## config.mk

```make
export PLATFORM = asap7
export DESIGN_NAME = conware_gen_ctrl
export DESIGN_NICKNAME = d
export VERILOG_FILES = /design/src/rtl/conware_gen_ctrl.sv
export SDC_FILE = /design/constraint.sdc
export NUM_CORES = 1
export LEC_CHECK = 0
export ABC_AREA = 0
export BUFFER_PORTS_ARGS = -buffer_cell BUFx2_ASAP7_75t_R
export CAP_MARGIN = 20
export CORE_AREA = 3 3 10.3 10.5
export CORNER = WC
export DETAILED_ROUTE_END_ITERATION = 16
export DIE_AREA = 0 0 13.3 13.5
export PLACE_DENSITY_LB_ADDON = 0.2
export SYNTH_ARGS = -nofsm -noshare
export SYNTH_HDL_FRONTEND = slang
export SYNTH_SLANG_ARGS = --single-unit
```

## constraint.sdc

```tcl
# times in ps, capacitances in fF
create_clock -name clk -period 907 [get_ports clk]
set_input_delay 226.75 -clock clk [delete_from_list [all_inputs] [get_ports clk]]
set_output_delay 226.75 -clock clk [all_outputs]
set_load 0.5 [all_outputs]
```

## src/rtl/conware_gen_ctrl.sv

```systemverilog
// rtl/conware_gen_ctrl.sv - Game-of-Life frame pipeline sequencer (load, N generation steps, send)
//
// Sequences one frame through the conware datapath: enables the ingest buffer,
// issues num_gens generation-step strobes spaced STEP_LAT+1 cycles apart so the
// combinational generation block can settle, then enables the egress buffer and
// pulses done when it has sent the last beat.
//
// Optional build macro: CONWARE_AUTORUN_EN
//   defined   - DONE loops straight back to LOAD (num_gens re-latched, gen_count
//               cleared); only abort or reset returns the FSM to IDLE.
//   undefined - DONE returns to IDLE; one frame per accepted start.
//
// Parameters:
//   GEN_W     width of num_gens / gen_count
//   STEP_LAT  idle cycles after each step strobe (0..15)
//   FRAME_W   width of frame_count
//
// Ports:
//   clk          clock, rising edge
//   rst          asynchronous active-low reset
//   start        begin one frame (sampled in IDLE only)
//   abort        cancel the current frame, return to IDLE
//   num_gens     generations per frame, latched on accepted start
//   load_en      ingest buffer may accept beats
//   load_done    ingest buffer accepted its last beat (1-cycle pulse)
//   step         generation-step strobe (1 cycle)
//   send_en      egress buffer may stream
//   send_done    egress buffer sent its last beat (1-cycle pulse)
//   busy         FSM is not in IDLE
//   done         frame completed (1-cycle pulse)
//   gen_count    steps issued in the current/last frame
//   frame_count  frames completed since reset (wraps)

module conware_gen_ctrl #(
    parameter int GEN_W    = 8,
    parameter int STEP_LAT = 2,
    parameter int FRAME_W  = 16
) (
    input  logic               clk,
    input  logic               rst,
    input  logic               start,
    input  logic               abort,
    input  logic [GEN_W-1:0]   num_gens,
    output logic               load_en,
    input  logic               load_done,
    output logic               step,
    output logic               send_en,
    input  logic               send_done,
    output logic               busy,
    output logic               done,
    output logic [GEN_W-1:0]   gen_count,
    output logic [FRAME_W-1:0] frame_count
);

    typedef enum logic [2:0] {
        S_IDLE,
        S_LOAD,
        S_STEP,
        S_SETTLE,
        S_SEND,
        S_DONE
    } state_t;

    localparam logic [GEN_W-1:0]   GEN_ONE     = {{(GEN_W-1){1'b0}}, 1'b1};
    localparam logic [FRAME_W-1:0] FRAME_ONE   = {{(FRAME_W-1){1'b0}}, 1'b1};
    // Last value of the settle counter before leaving SETTLE; SETTLE is never
    // entered when STEP_LAT is 0, so the fallback value is irrelevant.
    localparam logic [3:0]         SETTLE_LAST = (STEP_LAT > 0) ? 4'(STEP_LAT - 1) : 4'd0;

    state_t             state_q, state_d;
    logic [GEN_W-1:0]   num_gens_q, num_gens_d;
    logic [GEN_W-1:0]   gen_count_q, gen_count_d;
    logic [FRAME_W-1:0] frame_count_q, frame_count_d;
    logic [3:0]         settle_q, settle_d;
    logic [GEN_W-1:0]   gen_count_inc;

    assign gen_count_inc = gen_count_q + GEN_ONE;

    always_ff @(posedge clk or negedge rst) begin
        if (!rst) begin
            state_q       <= S_IDLE;
            num_gens_q    <= '0;
            gen_count_q   <= '0;
            frame_count_q <= '0;
            settle_q      <= '0;
        end else begin
            state_q       <= state_d;
            num_gens_q    <= num_gens_d;
            gen_count_q   <= gen_count_d;
            frame_count_q <= frame_count_d;
            settle_q      <= settle_d;
        end
    end

    always_comb begin
        state_d       = state_q;
        num_gens_d    = num_gens_q;
        gen_count_d   = gen_count_q;
        frame_count_d = frame_count_q;
        settle_d      = settle_q;

        case (state_q)
            S_IDLE: begin
                // abort outranks start even though it has nothing to cancel here
                if (start && !abort) begin
                    num_gens_d  = num_gens;
                    gen_count_d = '0;
                    state_d     = S_LOAD;
                end
            end
            S_LOAD: begin
                if (load_done) begin
                    state_d = (num_gens_q == '0) ? S_SEND : S_STEP;
                end
            end
            S_STEP: begin
                // The strobe is on the wire this cycle, so it is counted even
                // if abort cuts the frame short right now.
                gen_count_d = gen_count_inc;
                settle_d    = '0;
                if (STEP_LAT == 0) begin
                    state_d = (gen_count_inc == num_gens_q) ? S_SEND : S_STEP;
                end else begin
                    state_d = S_SETTLE;
                end
            end
            S_SETTLE: begin
                if (settle_q == SETTLE_LAST) begin
                    state_d = (gen_count_q == num_gens_q) ? S_SEND : S_STEP;
                end else begin
                    settle_d = settle_q + 4'd1;
                end
            end
            S_SEND: begin
                if (send_done) begin
                    state_d = S_DONE;
                end
            end
            S_DONE: begin
                // done is already visible this cycle, so the frame is counted
                // regardless of a coincident abort.
                frame_count_d = frame_count_q + FRAME_ONE;
`ifdef CONWARE_AUTORUN_EN
                if (!abort) begin
                    num_gens_d  = num_gens;
                    gen_count_d = '0;
                end
                state_d = S_LOAD;
`else
                state_d = S_IDLE;
`endif
            end
            default: state_d = S_IDLE;
        endcase

        if (abort && (state_q != S_IDLE)) begin
            state_d = S_IDLE;
        end
    end

    assign load_en     = (state_q == S_LOAD);
    assign step        = (state_q == S_STEP);
    assign send_en     = (state_q == S_SEND);
    assign busy        = (state_q != S_IDLE);
    assign done        = (state_q == S_DONE);
    assign gen_count   = gen_count_q;
    assign frame_count = frame_count_q;

endmodule

```

==> results of run 1 <==
[cells in the final DEF (no fill, tap or decap), types with 2 or more instances in the layout]
cell type and n:
AO21x1 12, XNOR2x1 2, INVx1 33, OR3x1 13, INVx3 2, BUFx2 47
TIEHIx1 39, AO32x1 2, DFFASRHQNx1 39, AND2x2 6, OR5x1 4, AND5x1 3
AND3x1 9, XNOR2x2 22, NOR2x1 14, OAI21x1 5, OR2x2 4, OA211x2 2
NAND2x1 3, OA21x2 3, AOI21x1 2, OR4x1 8, AND4x1 3
[power by group through the flow]
stage	combinational (W)	clock [W]	sequential, W
finish	0.0000335	0.0000243	0.0000427
global route	0.0000355	0.0000258	0.0000434
CTS	0.0000338	0.0000244	0.0000428
detailed placement	0.0000335	0	0.0000436
global placement	0.0000332	0	0.0000436
floorplan	0.0000290	0	0.0000414
[worst paths after layout]
check	endpoint	slack [ps]	from	cells past startpoint
worst max-delay path	step	292	state_q[0]	4
worst min-delay path	frame_count[15]	101	frame_count[15]	2
worst max register to register	frame_count[14]	385	state_q[1]	5
worst min register to register	frame_count[15]	101	frame_count[15]	2
max in group asynchronous	num_gens_q[1]	654	rst	1
min in group asynchronous	frame_count[1]	184	rst	1
[cell families after synthesis]
| kind of cell | synth area share (%) |
|---|---|
| AND/OR/NAND/NOR | 21.03 |
| other | 0.1440 |
| buffers and inverters | 7.249 |
| AO/OA/AOI/OAI | 9.602 |
| XOR/XNOR | 13.30 |
| flip-flops | 48.68 |
[per-layer routing]
layer	vias up	routed length, µm
M1	784	-
M2	1110	198
M3	107	261
M4	23	86
M5	0	27
M6	0	0
M7	-	0
[worst max-delay path: cells and delay by family, from the launching register on]
kind | cells | cell delay, ps
buf+inv | 2 | 48
flops | 1 | 152
simple gates | 2 | 105
[through the flow]
step / utilization (%) / worst slack [ps]
after floorplan: - / 427.7
after global placement: 70.72 / 385.9
after detailed placement: 70.72 / 380.7
after CTS: 72.33 / 293.4
after global routing: 72.33 / 272.1
final: 72.33 / 292.4
[area by class of cell]
cell class | count | share of cell area, %
clock inverters | 1 | 0.1984
well taps | 52 | 4.127
repair buffers | 42 | 8.333
clock buffers | 7 | 2.024
flip-flops and latches | 39 | 40.24
tie cells | 39 | 4.643
inverters | 34 | 4.127
multi-input cells | 121 | 36.31
[state kept, by name (all words and copies together), names as in the netlist]
name	cells
state_q	3
frame_count	16
gen_count	8
settle_q	4
num_gens_q	8
==> results_dict.tcl, run 1 <==
set metrics [dict create \
    status "finished, final reports clean" \
    async_reset_ff_share_pct 100.0 \
    arrival_ps 388 \
    ant_nets 0 \
    grt_util_m2_pct 7.521 \
    cp-start-kind "flop" \
    drv_cap 0 \
    dp_hpwl_um 459.9 \
    clkTransAtPathRegs_ps 56 \
    placed_area_um2 35.93 \
    area_delta_synth_final_pct 20.98 \
    first_pass_iters 3 \
    hold_buffers 0 \
    drive_gt1_share_pct 31.45 \
    place_congestion 0.5393 \
    max_stage_delay_ps 152 \
    rsz0062_at_grt "no" \
    postRouteWirelength_um 573 \
    vias_per_cell 6.042 \
    slew_headroom_pct 18.71 \
    std_cell_rows 26 \
    p_int_w 0.00006560 \
    p_sw_share_pct 34.36 \
    die_w_um 13.30 \
    initial_utilization_pct 59.79 \
    hold_viol_final 0 \
    cp-end-kind "output pin" \
    antenna_cells 0 \
    yosysWarnings 1 \
    m3_usage_pct 6.979 \
    synth-seq-cells 39 \
    grt.total_usage_pct 3.851 \
    setup_viol 0 \
    clk_path_buf_depth 2 \
    num_vias 2024 \
    ir_drop_v 0.0008518 \
    grt_pass1_vias 1839 \
    slew_violations 0 \
    max_freq_mhz 1627 \
    synthDominantCellAreaShare_pct 48.68 \
    stdcell_area_um2 36.74 \
    synth_top_cells_by_count "DFFASRHQNx1 (39), INVx1 (33), XNOR2x2 (22)" \
    seqPwrFrac_pct 42.5 \
    avgSynthCellArea_um2 0.1489 \
    busiest_layer "M2" \
    synth_cells 204 \
    grt.overflow.total 0 \
    final_nets 296 \
    io_pins 43 \
    worstSkewPairLatency_ps 80 \
    dieArea_um2 179.6 \
    cts_buffers 5 \
    portBuffers 42 \
    cts.repair.resized 0 \
    worst_clock_skew_ps 7.837 \
    combPwrFrac_pct 33.3 \
    worstMarginPinSlew_ps 260.1 \
    hold_slack_ps 100.7 \
    num-fill-cells 272 \
    critPathSlowestCell "DFFASRHQNx1" \
    critPathRequiredTime_ps 680 \
    synth_area_leaders "DFFASRHQNx1 (49%), XNOR2x2 (12%), INVx1 (4.8%)" \
    synth_area_um2 30.37 \
    register_area_um2 14.78 \
    synth_top_area_cell "DFFASRHQNx1" \
    min_period_over_period_pct 67.77 \
    grt_pass1_wl_um 893 \
    core_um2 50.80 \
    die_h_um 13.50 \
    detail_route.iter0.violations 39 \
    leakagePower_nw 384.4 \
    place_inst 327 \
    cts_max_level 2 \
    multiInputGateArea_um2 13.34 \
    cp_max_fo 11 \
    total_power_w 0.0001005 \
    timing.setup.tns_ps 0 \
    crit_chain "NAND2x1 > OR2x2 > INVx1 > BUFx2" \
    stdcell_count 335 \
    drc 0 \
    min_path_type "flop to flop" \
    power_switching_w 0.00003455 \
    pwr-share-clk_pct 24.2 \
    wl_per_cell_um 1.710 \
    synth_cell_types 28 \
    synthFlopType "DFFASRHQNx1" \
    cts-root-buf "BUFx2" \
    powerDensity_nw_per_um2 2736 \
    post-cts-setup-buffers 0 \
    period_needed_ps 614.6 \
    ys_seq_area_share_pct 48.68 \
    crit_type "flop to output pin" \
    grt_max_degree 40 \
    clock-sinks 39 \
    use_m4_pct 3.190 \
    synthMostInstantiatedCell "DFFASRHQNx1" \
    cts_tree "built" \
]
No activity file was read; power rests on OpenSTA's default activity.
==> run 2: changes to the inputs <==
- CORE_AREA: 3 3 10.3 10.5 -> 3 3 10.9 11.1
- DIE_AREA: 0 0 13.3 13.5 -> 0 0 13.9 14.1
- clock period: 907 -> 510 ps (I/O delays scaled with it)
==> run 2 against run 1 <==
Against the previous run: hold slack got worse by 35 ps; power rose by 77%; sequential power rose by 73%; die area rose by 9.2%; global-route usage fell by 0.16 points; cell count rose by 4.8%; sequential share of layout area fell by 0.91 points; register-to-register slack got worse by 340 ps; sequential cell count did not move.
==> results_dict.tcl, run 2 (synthesis results as in run 1) <==
set metrics [dict create \
    portBuffers 42 \
    crit_chain "BUFx2 > BUFx2 > OR3x1 > INVx1 > BUFx2" \
    timing.setup.tns_ps 0 \
    max_freq_mhz 2042 \
    hold_viol_final 0 \
    max_stage_delay_ps 105 \
    leakagePower_nw 396.8 \
    slew_headroom_pct 18.87 \
    dieArea_um2 196.0 \
    num_vias 2040 \
    hold_buffers 0 \
    grt_pass1_wl_um 930 \
    power_switching_w 0.00006295 \
    fin_ws_ps 20.20 \
    cts_max_level 2 \
    crit_type "flop to output pin" \
    final_nets 306 \
    cp-start-kind "flop" \
    grt_max_degree 40 \
    critPathSlowestCell "DFFASRHQNx1" \
    worstSkewPairLatency_ps 80 \
    detail_route.iter0.violations 57 \
    status "finished, final reports clean" \
    die_h_um 14.10 \
    grt.overflow.total 0 \
    post-place-ws_ps 46.18 \
    cp-end-kind "output pin" \
    seqPwrFrac_pct 41.5 \
    area_delta_synth_final_pct 23.76 \
    arrival_ps 362 \
    num-fill-cells 349 \
    postRouteWirelength_um 585 \
    drv_cap 0 \
    path_common_cell "BUFx2" \
    min_period_over_period_pct 96.04 \
    cp_max_fo 4 \
    clkTransAtPathRegs_ps 58 \
    place_congestion 0.5344 \
    hold_slack_ps 65.85 \
    drc 0 \
    cts_buffers 5 \
    grt_pass1_vias 1879 \
    wl_per_cell_um 1.667 \
    vias_per_cell 5.812 \
    slew_violations 0 \
    dr_wl_m4_um 70 \
    final_common_cell "BUFx2" \
    first_pass_iters 3 \
    cts_tree "built" \
    p_sw_share_pct 35.36 \
    p_int_w 0.0001147 \
    largest_register_ffs 16 \
    powerDensity_nw_per_um2 4737 \
    pwr-share-clk_pct 22.8 \
    layout_common_cells "BUFx2 (56), DFFASRHQNx1 (39), TIEHIx1 (39)" \
    initial_utilization_pct 49.54 \
    std_cell_rows 29 \
    clock-sinks 39 \
    min_path_type "input port to flop" \
    core_um2 61.31 \
    wl_m2_um 214 \
    combPwrFrac_pct 35.7 \
    die_w_um 13.90 \
    worstMarginPinSlew_ps 259.6 \
    ir_drop_v 0.001402 \
    m3_length_um 265 \
    ant_nets 0 \
    drive_gt1_share_pct 33.79 \
    antenna_cells 0 \
    clk_path_buf_depth 2 \
    cts-root-buf "BUFx2" \
    io_pins 43 \
    setup_viol 0 \
    period_needed_ps 489.8 \
    dp_hpwl_um 474.3 \
    grt.total_usage_pct 3.694 \
    rsz0062_at_grt "yes" \
    worst_clock_skew_ps 7.688 \
    critPathRequiredTime_ps 383 \
]
run 2: changes by cell type in the layout (fill, tap and decap cells not counted):
| cell | delta |
|---|---|
| BUFx2 | +9 |
| BUFx3 | +1 |
| BUFx8 | -1 |
| INVx5 | +1 |
run 2: final timing paths:
| path | cells past startpoint | slack [ps] | end | startpoint |
|---|---|---|---|---|
| max | 5 | 20 | done | state_q[0] |
| min | 2 | 66 | num_gens_q[1] | num_gens[1] |
| max reg2reg | 5 | 42 | frame_count[14] | frame_count[0] |
| min reg2reg | 1 | 98 | gen_count[0] | gen_count[0] |
| max in group asynchronous | 1 | 359 | num_gens_q[7] | rst |
| min in group asynchronous | 1 | 88 | frame_count[3] | rst |
run 2: what timing repair did:
item | CTS | global route
endpoints found under the setup margin | 1 | 1
gates resized for setup | 0 | 1
setup buffers | 1 | 3
run 2: power by group through the flow:
stage           logic, W  registers (W)  clock network, W
2_1_floorplan  0.0000514      0.0000737                 0
3_3_place_gp   0.0000618      0.0000755                 0
3_5_place_dp   0.0000622      0.0000757                 0
4_1_cts        0.0000630      0.0000739         0.0000416
5_1_grt        0.0000675      0.0000750         0.0000441
6_report       0.0000636      0.0000738         0.0000406
run 2: area by class of cell:
cell class	instances	area (µm²)	area share, %
Multi-Input combinational cell	121	13.34	35.49
Timing Repair Buffer	52	3.805	10.12
Sequential cell	39	14.78	39.33
Clock inverter	2	0.1750	0.4655
Tie cell	39	1.706	4.538
Tap cell	58	1.691	4.500
Clock buffer	6	0.5686	1.513
Inverter	34	1.516	4.034
run 2: per-stage QoR:
| stage | util (%) | cell area, µm² | instances | power (W) |
|---|---|---|---|---|
| 6_report | 61.31 | 37.59 | 351 | 0.0001780 |
| 3_5_place_dp | 59.60 | 36.54 | 339 | 0.0001379 |
| 4_1_cts | 60.93 | 37.35 | 348 | 0.0001785 |
| 2_1_floorplan | - | 32.03 | 242 | 0.0001251 |
| 5_1_grt | 61.31 | 37.59 | 351 | 0.0001866 |
| 3_3_place_gp | 59.60 | 36.54 | 339 | 0.0001374 |
run 2: worst max-delay path, delay by kind of cell, from the launching register on:
kind	cells	cell delay [ps]
and+or+nand+nor	1	55
DFF	1	105
buffers and inverters	4	122
run 2: metal layers:
layer  vias to the layer above  global-route usage (%)
M7                           -                       0
M6                           0                       0
M5                           2                   1.467
M4                          29                   2.545
M3                          96                   6.603
M2                        1108                   7.589
M1                         805                       -
==> run 3: changes to the inputs <==
==> constraint.sdc (replaced) <==
# times in ps, capacitances in fF
create_clock -name clk -period 510 [get_ports clk]
set_input_delay 76.5 -clock clk [delete_from_list [all_inputs] [get_ports clk]]
set_output_delay 76.5 -clock clk [all_outputs]
set_load 0.5 [all_outputs]
==> run 3 against run 2 <==
Against the previous run: sequential power hardly changed; power increased by 0.43%; sequential cell count unchanged; critical path depth stayed put; largest cell class unchanged.
==> results_dict.tcl, run 3 (synthesis results as in run 1) <==
set metrics [dict create \
    detail_route.iter0.violations 24 \
    clk_path_buf_depth 2 \
    critPathCapture "frame_count[14]" \
    antenna_cells 0 \
    stdcell_area_um2 37.28 \
    reg2reg_from "frame_count[1]" \
    placed_area_um2 36.46 \
    die_w_um 13.90 \
    grt.total_usage_pct 3.624 \
    worstMarginPinSlew_ps 255.9 \
    worst_clock_skew_ps 7.685 \
    layout_common_cells "BUFx2 (52), DFFASRHQNx1 (39), TIEHIx1 (39)" \
    cts_tree "built" \
    first_pass_iters 2 \
    post-cts-setup-buffers 0 \
    wl_per_cell_um 1.650 \
    postRouteWirelength_um 571 \
    path_common_cell "OR5x1" \
    post-place-ws_ps 45.39 \
    place_congestion 0.5333 \
    ir_drop_v 0.001538 \
    critPathSlowestCell "DFFASRHQNx1" \
    reg2reg_slack_ps 40 \
    ant_nets 0 \
    hold_viol_final 0 \
    grt_pass1_vias 1863 \
    final_common_cell "BUFx2" \
    worstSkewPairLatency_ps 80 \
    crit_type "flop to flop" \
    cp_max_fo 6 \
    std_cell_rows 29 \
    drc 0 \
    setup_viol 0 \
    io_pins 43 \
    rr_worst_depth 5 \
    crit_chain "OR3x1 > OR5x1 > OR4x1 > OR5x1 > XNOR2x1" \
    timing.setup.tns_ps 0 \
    max_stage_delay_ps 110 \
    num_vias 2026 \
    clkTransAtPathRegs_ps 56 \
    cts_max_level 2 \
    powerDensity_nw_per_um2 4796 \
    cp-start-kind "flop" \
    grt_max_degree 40 \
    portBuffers 42 \
    startpoint "frame_count[1]" \
    drive_gt1_share_pct 32.64 \
    drv_cap 0 \
    slew_headroom_pct 20.03 \
    min_period_over_period_pct 92.16 \
    status "finished, final reports clean" \
    initial_utilization_pct 49.54 \
    min_path_type "input port to flop" \
    fin_ws_ps 39.99 \
    slew_violations 0 \
    rsz0062_at_grt "no" \
    area_delta_synth_final_pct 22.76 \
    max_freq_mhz 2128 \
    cts-root-buf "BUFx2" \
    vias_per_cell 5.855 \
    grt.overflow.total 0 \
    arrival_ps 521 \
    hold_buffers 0 \
    final_nets 301 \
    dieArea_um2 196.0 \
    period_needed_ps 470.0 \
    leakagePower_nw 391.4 \
    core_um2 61.31 \
    post-route-util_pct 60.81 \
    grt_pass1_wl_um 920 \
    critPathRequiredTime_ps 561 \
    rr_endpoint "frame_count[14]" \
    cp-end-kind "flop" \
    largest_register_ffs 16 \
    die_h_um 14.10 \
    dp_hpwl_um 465.3 \
    clock-sinks 39 \
    cts_buffers 5 \
    cts.repair.resized 0 \
]
[run 3: stage by stage]
step,power [W],hold WS [ps],cells
5_1_grt,0.0001873,8.399,346
6_report,0.0001788,15.62,346
3_3_place_gp,0.0001372,100.4,338
3_5_place_dp,0.0001375,100.7,338
4_1_cts,0.0001803,13.88,346
2_1_floorplan,0.0001251,48.25,242
[run 3: power breakdown]
group | switching, W | internal (W) | total, W
registers | 0.0000120 | 0.0000619 | 0.0000739
logic | 0.0000262 | 0.0000352 | 0.0000617
clock network | 0.0000230 | 0.0000201 | 0.0000432
total | 0.0000612 | 0.000117 | 0.000179
[run 3: how the worst min path moves through the flow]
stage / from / endpoint / slack, ps / depth (start not counted)
floorplan: rst / frame_count[0] / 48 / 0
global placement: frame_count[15] / frame_count[15] / 100 / 2
detailed placement: gen_count[0] / gen_count[0] / 101 / 1
CTS: num_gens[1] / num_gens_q[1] / 14 / 2
global route: num_gens[1] / num_gens_q[1] / 8 / 2
finish: num_gens[2] / num_gens_q[2] / 16 / 2
[run 3: worst max-delay path: cells and delay by family, from the launching register on]
kind                      cells  cell delay (ps)
and+or+nand+nor               4              310
DFF                           1              110
xor gates and xnor gates      1               21
[run 3: per-layer routing]
layer | wire length [µm] | GRT usage, % | vias up | part of all wire, %
M2 | 211 | 7.431 | 1100 | 37
M7 | 0 | 0 | - | 0
M1 | - | - | 795 | -
M6 | 0 | 0 | 0 | 0
M4 | 71 | 2.465 | 31 | 12
M3 | 260 | 6.618 | 100 | 46
M5 | 28 | 1.302 | 0 | 4.9
[run 3: layout make-up]
class	instances	area (µm²)
fill	347	24.03
sequential	39	14.78
multi-input combinational	121	13.34
timing repair buffer	47	3.426
tie	39	1.706
tap	58	1.691
inverter	34	1.516
clock buffer	7	0.7436
clock inverter	1	0.07290
